<file path="config.mk">
export PLATFORM = ihp-sg13g2
export DESIGN_NAME = sprite_fifo_flat
export DESIGN_NICKNAME = d
export VERILOG_FILES = /design/src/rtl/sprite_fifo_if.sv /design/src/rtl/sprite_fifo.sv /design/src/flat_wrapper.sv
export SDC_FILE = /design/constraint.sdc
export NUM_CORES = 1
export LEC_CHECK = 0
export BUFFER_PORTS_ARGS = -buffer_cell sg13g2_buf_4
export CORE_ASPECT_RATIO = 0.8
export CORE_MARGIN = 30
export CORE_UTILIZATION = 55
export DETAILED_ROUTE_END_ITERATION = 16
export PLACE_DENSITY = 0.76
export REMOVE_ABC_BUFFERS = 1
export SLEW_MARGIN = 20
export SYNTH_ARGS = -nofsm -noshare
export SYNTH_HDL_FRONTEND = slang
export SYNTH_SLANG_ARGS = --single-unit
export TNS_END_PERCENT = 10
</file>
<file path="constraint.sdc">
create_clock -name clk_in -period 2.7 [get_ports clk_in]
set_clock_uncertainty 0.05 [all_clocks]
set_input_delay 0 -clock clk_in [delete_from_list [all_inputs] [get_ports clk_in]]
set_output_delay 0 -clock clk_in [all_outputs]
set_load 0.05 [all_outputs]
</file>
<file path="src/rtl/sprite_fifo_if.sv">
// ============================================================================
// Module   : sprite_fifo_if
// Brief    : Fetcher/mixer bus for sprite_fifo (push group in, slot-0 pixel out)
// Revision : 1.0
// ============================================================================
`default_nettype none

interface sprite_fifo_if;
  logic            valid_pixels_in;
  logic [7:0][1:0] pixels_in;
  logic            palette_in;
  logic            priority_in;
  logic            x_flip_in;
  logic            pop_in;
  logic            flush_in;
  logic            empty_out;
  logic [3:0]      count_out;
  logic            pixel_valid_out;
  logic [1:0]      pixel_out;
  logic            palette_out;
  logic            priority_out;

  modport slave (
    input  valid_pixels_in, pixels_in, palette_in, priority_in, x_flip_in,
    input  pop_in, flush_in,
    output empty_out, count_out, pixel_valid_out, pixel_out, palette_out,
    output priority_out
  );

  modport master (
    output valid_pixels_in, pixels_in, palette_in, priority_in, x_flip_in,
    output pop_in, flush_in,
    input  empty_out, count_out, pixel_valid_out, pixel_out, palette_out,
    input  priority_out
  );
endinterface

`default_nettype wire

</file>
<file path="src/rtl/sprite_fifo.sv">
// ============================================================================
// Module   : sprite_fifo
// Brief    : 8-slot sprite pixel FIFO with transparent-pixel merge on push.
//            Optional horizontal flip at push: define SPRITE_FIFO_XFLIP_EN.
// Revision : 1.0
// ============================================================================
`default_nettype none

module sprite_fifo #(
  parameter int DEPTH = 8
) (
  input  wire logic    clk_in,
  input  wire logic    rst_n_in,
  input  wire logic    tclk_in,
  sprite_fifo_if.slave bus
);

  localparam logic [3:0] c_FULL = 4'(DEPTH);

  logic [1:0] r_colour [DEPTH];
  logic       r_pal    [DEPTH];
  logic       r_prio   [DEPTH];
  logic [3:0] r_count;

  logic       w_pop;
  logic       w_push;
  logic [3:0] w_cnt_pop;
  logic [3:0] w_count_nxt;

  logic [1:0] w_sh_col  [DEPTH];
  logic       w_sh_pal  [DEPTH];
  logic       w_sh_prio [DEPTH];
  logic [1:0] w_new_col [DEPTH];
  logic [1:0] w_col_nxt [DEPTH];
  logic       w_pal_nxt [DEPTH];
  logic       w_prio_nxt[DEPTH];

  assign w_pop     = tclk_in & bus.pop_in & (r_count != 4'd0);
  assign w_push    = tclk_in & bus.valid_pixels_in;
  assign w_cnt_pop = r_count - {3'b000, w_pop};

  always_comb begin
    w_count_nxt = w_cnt_pop;
    if (bus.flush_in)
      w_count_nxt = 4'd0;
    else if (w_push)
      w_count_nxt = c_FULL;
  end

`ifndef SPRITE_FIFO_XFLIP_EN
  logic w_unused_xflip;
  assign w_unused_xflip = bus.x_flip_in;
`endif

  genvar gi;
  for (gi = 0; gi < DEPTH; gi++) begin : g_slot
    logic w_load;

    // Pop is applied first; the push then merges into the shifted contents.
    if (gi < DEPTH - 1) begin : g_mid
      assign w_sh_col[gi]  = w_pop ? r_colour[gi+1] : r_colour[gi];
      assign w_sh_pal[gi]  = w_pop ? r_pal[gi+1]    : r_pal[gi];
      assign w_sh_prio[gi] = w_pop ? r_prio[gi+1]   : r_prio[gi];
    end else begin : g_top
      assign w_sh_col[gi]  = w_pop ? 2'b00 : r_colour[gi];
      assign w_sh_pal[gi]  = w_pop ? 1'b0  : r_pal[gi];
      assign w_sh_prio[gi] = w_pop ? 1'b0  : r_prio[gi];
    end

`ifdef SPRITE_FIFO_XFLIP_EN
    assign w_new_col[gi] = bus.x_flip_in ? bus.pixels_in[DEPTH-1-gi] : bus.pixels_in[gi];
`else
    assign w_new_col[gi] = bus.pixels_in[gi];
`endif

    // Empty slots take the new pixel; occupied ones only lose a transparent pixel.
    assign w_load = w_push &&
                    ((4'(gi) >= w_cnt_pop) ||
                     ((w_sh_col[gi] == 2'b00) && (w_new_col[gi] != 2'b00)));

    always_comb begin
      w_col_nxt[gi]  = w_sh_col[gi];
      w_pal_nxt[gi]  = w_sh_pal[gi];
      w_prio_nxt[gi] = w_sh_prio[gi];
      if (bus.flush_in) begin
        w_col_nxt[gi]  = 2'b00;
        w_pal_nxt[gi]  = 1'b0;
        w_prio_nxt[gi] = 1'b0;
      end else if (w_load) begin
        w_col_nxt[gi]  = w_new_col[gi];
        w_pal_nxt[gi]  = bus.palette_in;
        w_prio_nxt[gi] = bus.priority_in;
      end
    end
  end

  always_ff @(posedge clk_in or negedge rst_n_in) begin
    if (!rst_n_in) begin
      r_count <= 4'd0;
      for (int i = 0; i < DEPTH; i++) begin
        r_colour[i] <= 2'b00;
        r_pal[i]    <= 1'b0;
        r_prio[i]   <= 1'b0;
      end
    end else if (tclk_in) begin
      r_count <= w_count_nxt;
      for (int i = 0; i < DEPTH; i++) begin
        r_colour[i] <= w_col_nxt[i];
        r_pal[i]    <= w_pal_nxt[i];
        r_prio[i]   <= w_prio_nxt[i];
      end
    end
  end

  assign bus.empty_out       = (r_count == 4'd0);
  assign bus.count_out       = r_count;
  assign bus.pixel_valid_out = (r_count != 4'd0);
  assign bus.pixel_out       = (r_count != 4'd0) ? r_colour[0] : 2'b00;
  assign bus.palette_out     = (r_count != 4'd0) ? r_pal[0]    : 1'b0;
  assign bus.priority_out    = (r_count != 4'd0) ? r_prio[0]   : 1'b0;

endmodule

`default_nettype wire

</file>
<file path="src/flat_wrapper.sv">
// flat-port wrapper written by rule: the top's interface ports become plain ports
module sprite_fifo_flat 
#(
  parameter int DEPTH = 8
)
  (clk_in, rst_n_in, tclk_in, bus_valid_pixels_in, bus_pixels_in, bus_palette_in, bus_priority_in, bus_x_flip_in, bus_pop_in, bus_flush_in, bus_empty_out, bus_count_out, bus_pixel_valid_out, bus_pixel_out, bus_palette_out, bus_priority_out);
  sprite_fifo_if bus_i ();
  input  wire logic clk_in;
  input  wire logic rst_n_in;
  input  wire logic tclk_in;
  input wire logic [$bits(bus_i.valid_pixels_in)-1:0] bus_valid_pixels_in;
  input wire logic [$bits(bus_i.pixels_in)-1:0] bus_pixels_in;
  input wire logic [$bits(bus_i.palette_in)-1:0] bus_palette_in;
  input wire logic [$bits(bus_i.priority_in)-1:0] bus_priority_in;
  input wire logic [$bits(bus_i.x_flip_in)-1:0] bus_x_flip_in;
  input wire logic [$bits(bus_i.pop_in)-1:0] bus_pop_in;
  input wire logic [$bits(bus_i.flush_in)-1:0] bus_flush_in;
  output wire logic [$bits(bus_i.empty_out)-1:0] bus_empty_out;
  output wire logic [$bits(bus_i.count_out)-1:0] bus_count_out;
  output wire logic [$bits(bus_i.pixel_valid_out)-1:0] bus_pixel_valid_out;
  output wire logic [$bits(bus_i.pixel_out)-1:0] bus_pixel_out;
  output wire logic [$bits(bus_i.palette_out)-1:0] bus_palette_out;
  output wire logic [$bits(bus_i.priority_out)-1:0] bus_priority_out;
  assign bus_i.valid_pixels_in = bus_valid_pixels_in;
  assign bus_i.pixels_in = bus_pixels_in;
  assign bus_i.palette_in = bus_palette_in;
  assign bus_i.priority_in = bus_priority_in;
  assign bus_i.x_flip_in = bus_x_flip_in;
  assign bus_i.pop_in = bus_pop_in;
  assign bus_i.flush_in = bus_flush_in;
  assign bus_empty_out = bus_i.empty_out;
  assign bus_count_out = bus_i.count_out;
  assign bus_pixel_valid_out = bus_i.pixel_valid_out;
  assign bus_pixel_out = bus_i.pixel_out;
  assign bus_palette_out = bus_i.palette_out;
  assign bus_priority_out = bus_i.priority_out;
  sprite_fifo #(.DEPTH(DEPTH)) u_core (.clk_in(clk_in), .rst_n_in(rst_n_in), .tclk_in(tclk_in), .bus(bus_i));
endmodule
</file>
==> results of run 1 <==
==> repair_timing <==
action / 4_1_cts / 5_1_grt
hold buffers: 12 / 0
setup buffers: 0 / 0
hold endpoints to repair: 14 / 0
==> synth_stat cells <==
| cell type | number |
|---|---|
| o21ai_1 | 40 |
| a21oi_1 | 41 |
| nand3b_1 | 2 |
| nor3_1 | 8 |
| or3_1 | 1 |
| buf_1 | 9 |
| nor2b_1 | 11 |
| nand2b_2 | 1 |
| a22oi_1 | 7 |
| or2_1 | 4 |
| buf_4 | 2 |
| and3_1 | 2 |
| nand4_1 | 1 |
| buf_8 | 2 |
| nand2_1 | 46 |
| a21o_1 | 21 |
| dfrbpq_1 | 36 |
| nor2_1 | 22 |
| nor2_2 | 1 |
| nand3_1 | 5 |
| and2_1 | 11 |
| inv_1 | 9 |
| a221oi_1 | 4 |
| nand2b_1 | 7 |
| nor4_1 | 4 |
| inv_4 | 1 |
| nor4_2 | 1 |
| buf_2 | 1 |
| mux2_1 | 19 |
==> worst paths after layout <==
check	from	endpoint	slack, ns	cells past startpoint
worst min register to register	u_core.r_prio[0]	u_core.r_prio[0]	0.25	2
worst max register to register	u_core.bus.count_out[3]	u_core.r_pal[3]	0.73	8
max in group asynchronous	rst_n_in	u_core.r_pal[5]	1.59	5
worst min-delay path	bus_pop_in	u_core.bus.count_out[0]	0.02	3
worst max-delay path	u_core.bus.count_out[3]	u_core.r_pal[3]	0.73	8
min in group asynchronous	rst_n_in	u_core.r_colour[7]	0.27	2
==> layout make-up <==
type	instances	area, sq um	share of cell area [%]
Clock buffer	9	131	2.43
Sequential cell	36	1760	32.8
Multi-Input combinational cell	259	2560	47.5
Inverter	10	59.9	1.11
Timing Repair Buffer	69	849	15.8
Clock inverter	4	21.8	0.405
==> worst min-delay path, stage by stage <==
cell,delay [ns]
buf_4,0.09
o21ai_1,0.07
a21o_1,0.11
==> kinds of logic (layout without fill, tap and decap cells) <==
group | count (synthesis) | in the layout | share of synthesized area, %
compound gates | 113 | 113 | 25.1
mux | 19 | 19 | 7.61
buf+inv | 24 | 92 | 4.65
flops | 36 | 36 | 38.9
simple gates | 127 | 127 | 23.7
==> where the power goes <==
group          switching (mW)  internal (mW)
logic                   0.174          0.142
clock network           0.129          0.126
registers              0.0400          0.819
==> metal layers <==
layer / part of all wire [%] / track usage, % / up-vias
Metal5: 0.24 / 0 / -
Metal4: 4.0 / 0 / 6
Metal3: 44 / 9.71 / 87
Metal2: 51 / 15.4 / 1161
Metal1: - / - / 1285
==> through the flow <==
step | setup WS, ns | hold slack, ns
CTS | 0.740 | 0.0125
floorplan | 0.396 | 0.0470
finish | 0.732 | 0.0167
detailed placement | 0.767 | 0.144
global route | 0.591 | 0.0106
global placement | 0.804 | 0.144
==> sequential cells by signal, summed over array words and instances, names as in the netlist <==
| signal | cells |
|---|---|
| u_core.r_colour | 16 |
| u_core.r_prio | 8 |
| u_core.r_pal | 8 |
| u_core.bus.count_out | 4 |
==> cells in the final DEF (no fill, tap or decap), types with 2 or more instances in the layout <==
| cell type | instances |
|---|---|
| mux2_1 | 19 |
| nor2_1 | 22 |
| a21oi_1 | 41 |
| nand2_1 | 46 |
| inv_1 | 13 |
| nand3_1 | 5 |
| o21ai_1 | 40 |
| dlygate4sd3_1 | 12 |
| a221oi_1 | 4 |
| dfrbpq_1 | 36 |
| a22oi_1 | 7 |
| nand2b_1 | 7 |
| a21o_1 | 21 |
| and2_1 | 11 |
| or2_1 | 4 |
| buf_1 | 24 |
| buf_4 | 42 |
| nand3b_1 | 2 |
| nor4_1 | 4 |
| nor2b_1 | 11 |
| and3_1 | 2 |
| nor3_1 | 8 |
==> impl_metrics.ini, run 1 <==
[sta]
slew-limit-headroom_pct = 81.3
drv_fanout = 0
min_period_ns = 1.97
post-route-period-util_pct = 72.9
drv_slew = 0
worst_pin_slew_ns = 0.470
max_freq_mhz = 508
rsz0062_at_grt = false
setup-violations-final = 0
finalHoldViolCount = 0
setup_tns_ns = 0

[synthesis]
synth_top_area_cell = dfrbpq_1
syn_inst = 319
netlist_area_sq_mm = 0.00453
avgSynthCellArea_sq_um = 14.2
synth_area_leaders = dfrbpq_1, a21oi_1, o21ai_1
yosysWarningCount = 1
synth.distinct_cells = 29
yosysSeqAreaShare_pct = 38.9
synth_top_area_share_pct = 38.9
ys_ff_latch = 36

[routing]
drt_wl_total_mm = 10.0
wl_metal2_mm = 5.14
via_per_inst = 6.56
wl_per_cell_um = 25.9
wl_metal3_mm = 4.45
drtIter0Drc = 200
vias = 2539
wl_metal4_um = 400
route.detailed.drc = 0
drtAntennaViolNets = 0
drt_pass1_iterations = 4

[place]
postPlaceCellArea_sq_mm = 0.00503
dp_hpwl_mm = 7.69
dp_cells = 362
gp_congestion = 0.500
port_buffers = 33

[pwr]
p_total_mw = 1.43
peakVddDrop_uv = 10900
p_leak_nw = 194
powerDensity_mw_per_mm2 = 266

[clock_network]
path_clk_slew_ns = 0.04
clk_path_buf_depth = 2
root_buffer = buf_4
clk_latency_ns = 0.23
htree_levels = 3
cts_tree = done
numCtsBuffers = 9
cts_num_sinks = 36
post_cts_resized = 0

[floorplan]
die_y_um = 141
start_util_pct = 56.6
fp.dieW_um = 161
coreArea_sq_mm = 0.00800
dieArea_sq_mm = 0.0228
well_tap_count = 0
ios = 35
rows = 21

[setup_path]
endpoint_kind = register
path_buf_inv = 2
slowest_stage = nor4_2
critical_path_class = reg2reg
cp-start-kind = register
path_delay_family = simple AND/OR/NAND/NOR gates
path_common_cell = mux2_1
crit_chain = nor4_2 > inv_4 > nand2b_2 > buf_1 > mux2_1 > o21ai_1 > a21oi_1 > mux2_1
worst_ep_arrival_time_ns = 2.03
worstPathMaxFanout = 8
required_ns = 2.76
cpPeakStageDelay_ns = 0.40

[layout]
final_nets = 410
num_antenna_cells = 0
synthToLayoutAreaGrowth_pct = 18.8
fin_util_pct = 67.3
final_cells = 387
fill_cells = 407
drive_above_1_share_pct = 11.9
final_area_sq_mm = 0.00538

[global_route]
overflow = 0
grt_pass1_vias = 2513
grt_pass1_wl_mm = 15.9
grt_max_degree = 9
antenna_found_initial = 0
gr-usage-all-layers_pct = 6.11

[min_path]
hold_path_class = in2reg

[run]
maxCapViolCount = 0

[outcome]
status = completed
(Power assumes the default switching activity.)
==> run 2: changes to the inputs <==
==> constraint.sdc (replaced) <==
create_clock -name clk_in -period 2 [get_ports clk_in]
set_clock_uncertainty 0.05 [all_clocks]
set_input_delay 0 -clock clk_in [delete_from_list [all_inputs] [get_ports clk_in]]
set_output_delay 0 -clock clk_in [all_outputs]
set_load 0.05 [all_outputs]
==> impl_metrics.ini, run 2 (synthesized netlist as in run 1, its figures left out) <==
[sta]
min_period_ns = 1.79
drv_fanout = 0
slew-limit-headroom_pct = 84.8
drv_slew = 0
setup_tns_ns = 0
max_freq_mhz = 559
worst_slack_ns = 0.212
post-route-period-util_pct = 89.4
setup-violations-final = 0
rsz0062_at_grt = false
holdWs_ns = 0.00933
worst_pin_slew_ns = 0.381
finalHoldViolCount = 0

[layout]
final_common_cell = nand2_1
final_nets = 415
drive_above_1_share_pct = 11.7
num_antenna_cells = 0
regMostFlops = u_core.r_colour
synthToLayoutAreaGrowth_pct = 19.6
final_cell_mix = nand2_1, buf_4, a21oi_1
fill_cells = 408
largestRegisters = u_core.r_colour (16), u_core.r_pal (8), u_core.r_prio (8)
largest_reg_flops = 16

[routing]
drt_pass1_iterations = 4
via_per_inst = 6.39
drt_wl_total_mm = 10.1
drtIter0Drc = 141
wl_per_cell_um = 25.8
route.detailed.drc = 0
drtAntennaViolNets = 0
vias = 2505

[place]
place_ws_ns = 0.276
port_buffers = 33
dp_hpwl_mm = 7.81
gp_congestion = 0.498

[pwr]
p_total_mw = 1.95
peakVddDrop_uv = 2550
powerDensity_mw_per_mm2 = 359
p_leak_nw = 192

[setup_path]
path_delay_family = simple AND/OR/NAND/NOR gates
path_common_cell = buf_1
worst_ep_arrival_time_ns = 1.86
cp-start-kind = register
path_buf_inv = 3
critical_path_class = reg2reg
worstPathMaxFanout = 8
crit_chain = nor4_2 > inv_4 > nand2b_2 > buf_1 > buf_1 > a21oi_1 > and2_1 > a221oi_1 > a21o_1
required_ns = 2.07
slowest_stage = nor4_2
cpPeakStageDelay_ns = 0.36
endpoint_kind = register

[min_path]
hold_path_class = in2reg

[floorplan]
dieArea_sq_mm = 0.0228
fp.dieW_um = 161
die_y_um = 141
coreArea_sq_mm = 0.00800
well_tap_count = 0
rows = 21
start_util_pct = 56.6
ios = 35

[global_route]
gr-usage-all-layers_pct = 6.13
antenna_found_initial = 0
grt_pass1_vias = 2486
grt_pass1_wl_mm = 15.9
overflow = 0
grt_max_degree = 9

[clock_network]
cts_tree = done
clk_path_buf_depth = 2
numCtsBuffers = 9
clk_latency_ns = 0.23
cts_num_sinks = 36
htree_levels = 3
root_buffer = buf_4
path_clk_slew_ns = 0.05

[run]
maxCapViolCount = 0

[outcome]
status = completed
## run 2: cell count changes in the layout (fill, tap and decap cells not counted), sizes merged
cell	before	now
buf	66	71
## run 2: worst paths after layout
path                                              start                  to  slack, ns  depth (start not counted)
max in group asynchronous                      rst_n_in     u_core.r_pal[2]       1.09                          4
worst min-delay path                   bus_pixels_in[7]  u_core.r_colour[9]      0.009                          4
worst max-delay path            u_core.bus.count_out[1]  u_core.r_colour[8]       0.21                          9
worst min register to register         u_core.r_prio[0]    u_core.r_prio[0]       0.25                          2
worst max register to register  u_core.bus.count_out[1]  u_core.r_colour[8]       0.21                          9
min in group asynchronous                      rst_n_in  u_core.r_colour[7]       0.26                          2
## run 2: worst register-to-register path, stage by stage (launching register included)
cell and delay (ns):
dfrbpq_1 0.23, nor4_2 0.36, inv_4 0.12, nand2b_2 0.14
buf_1 0.16, buf_1 0.15, a21oi_1 0.06, and2_1 0.09
a221oi_1 0.19, a21o_1 0.11
## run 2: area by class of cell
type | count | area (sq um) | area share (%)
clock buffers | 9 | 131 | 2.41
clock inverters | 4 | 21.8 | 0.402
inverters | 10 | 59.9 | 1.11
multi-input cells | 259 | 2560 | 47.2
flip-flops and latches | 36 | 1760 | 32.6
repair buffers | 74 | 885 | 16.3
## run 2: layer usage
layer / vias to the layer above / part of all wire (%) / GRT usage [%] / routed length [um]
Metal1: 1301 / - / - / -
Metal2: 1117 / 52 / 15.3 / 5230
Metal3: 87 / 45 / 9.83 / 4540
Metal4: 0 / 3.6 / 0.0200 / 360
Metal5: - / 0 / 0 / 0
## run 2: power by group
group	switching (mW)	internal [mW]	total, mW
Combinational	0.236	0.194	0.430
Sequential	0.0537	1.10	1.16
Clock	0.187	0.171	0.358
Total	0.476	1.47	1.95
## run 2: repair_timing
item / 4_1_cts / 5_1_grt
hold buffers: 11 / 1
resized for setup: 0 / 0
endpoints found under the hold margin: 11 / 1
setup buffers: 0 / 0
## run 2: per-stage QoR
stage / cells / cell area, sq um / utilization [%]
global placement: 367 / 5070 / 63.4
floorplan: 305 / 4380 / -
finish: 392 / 5420 / 67.7
CTS: 391 / 5400 / 67.5
global route: 392 / 5420 / 67.7
detailed placement: 367 / 5070 / 63.4
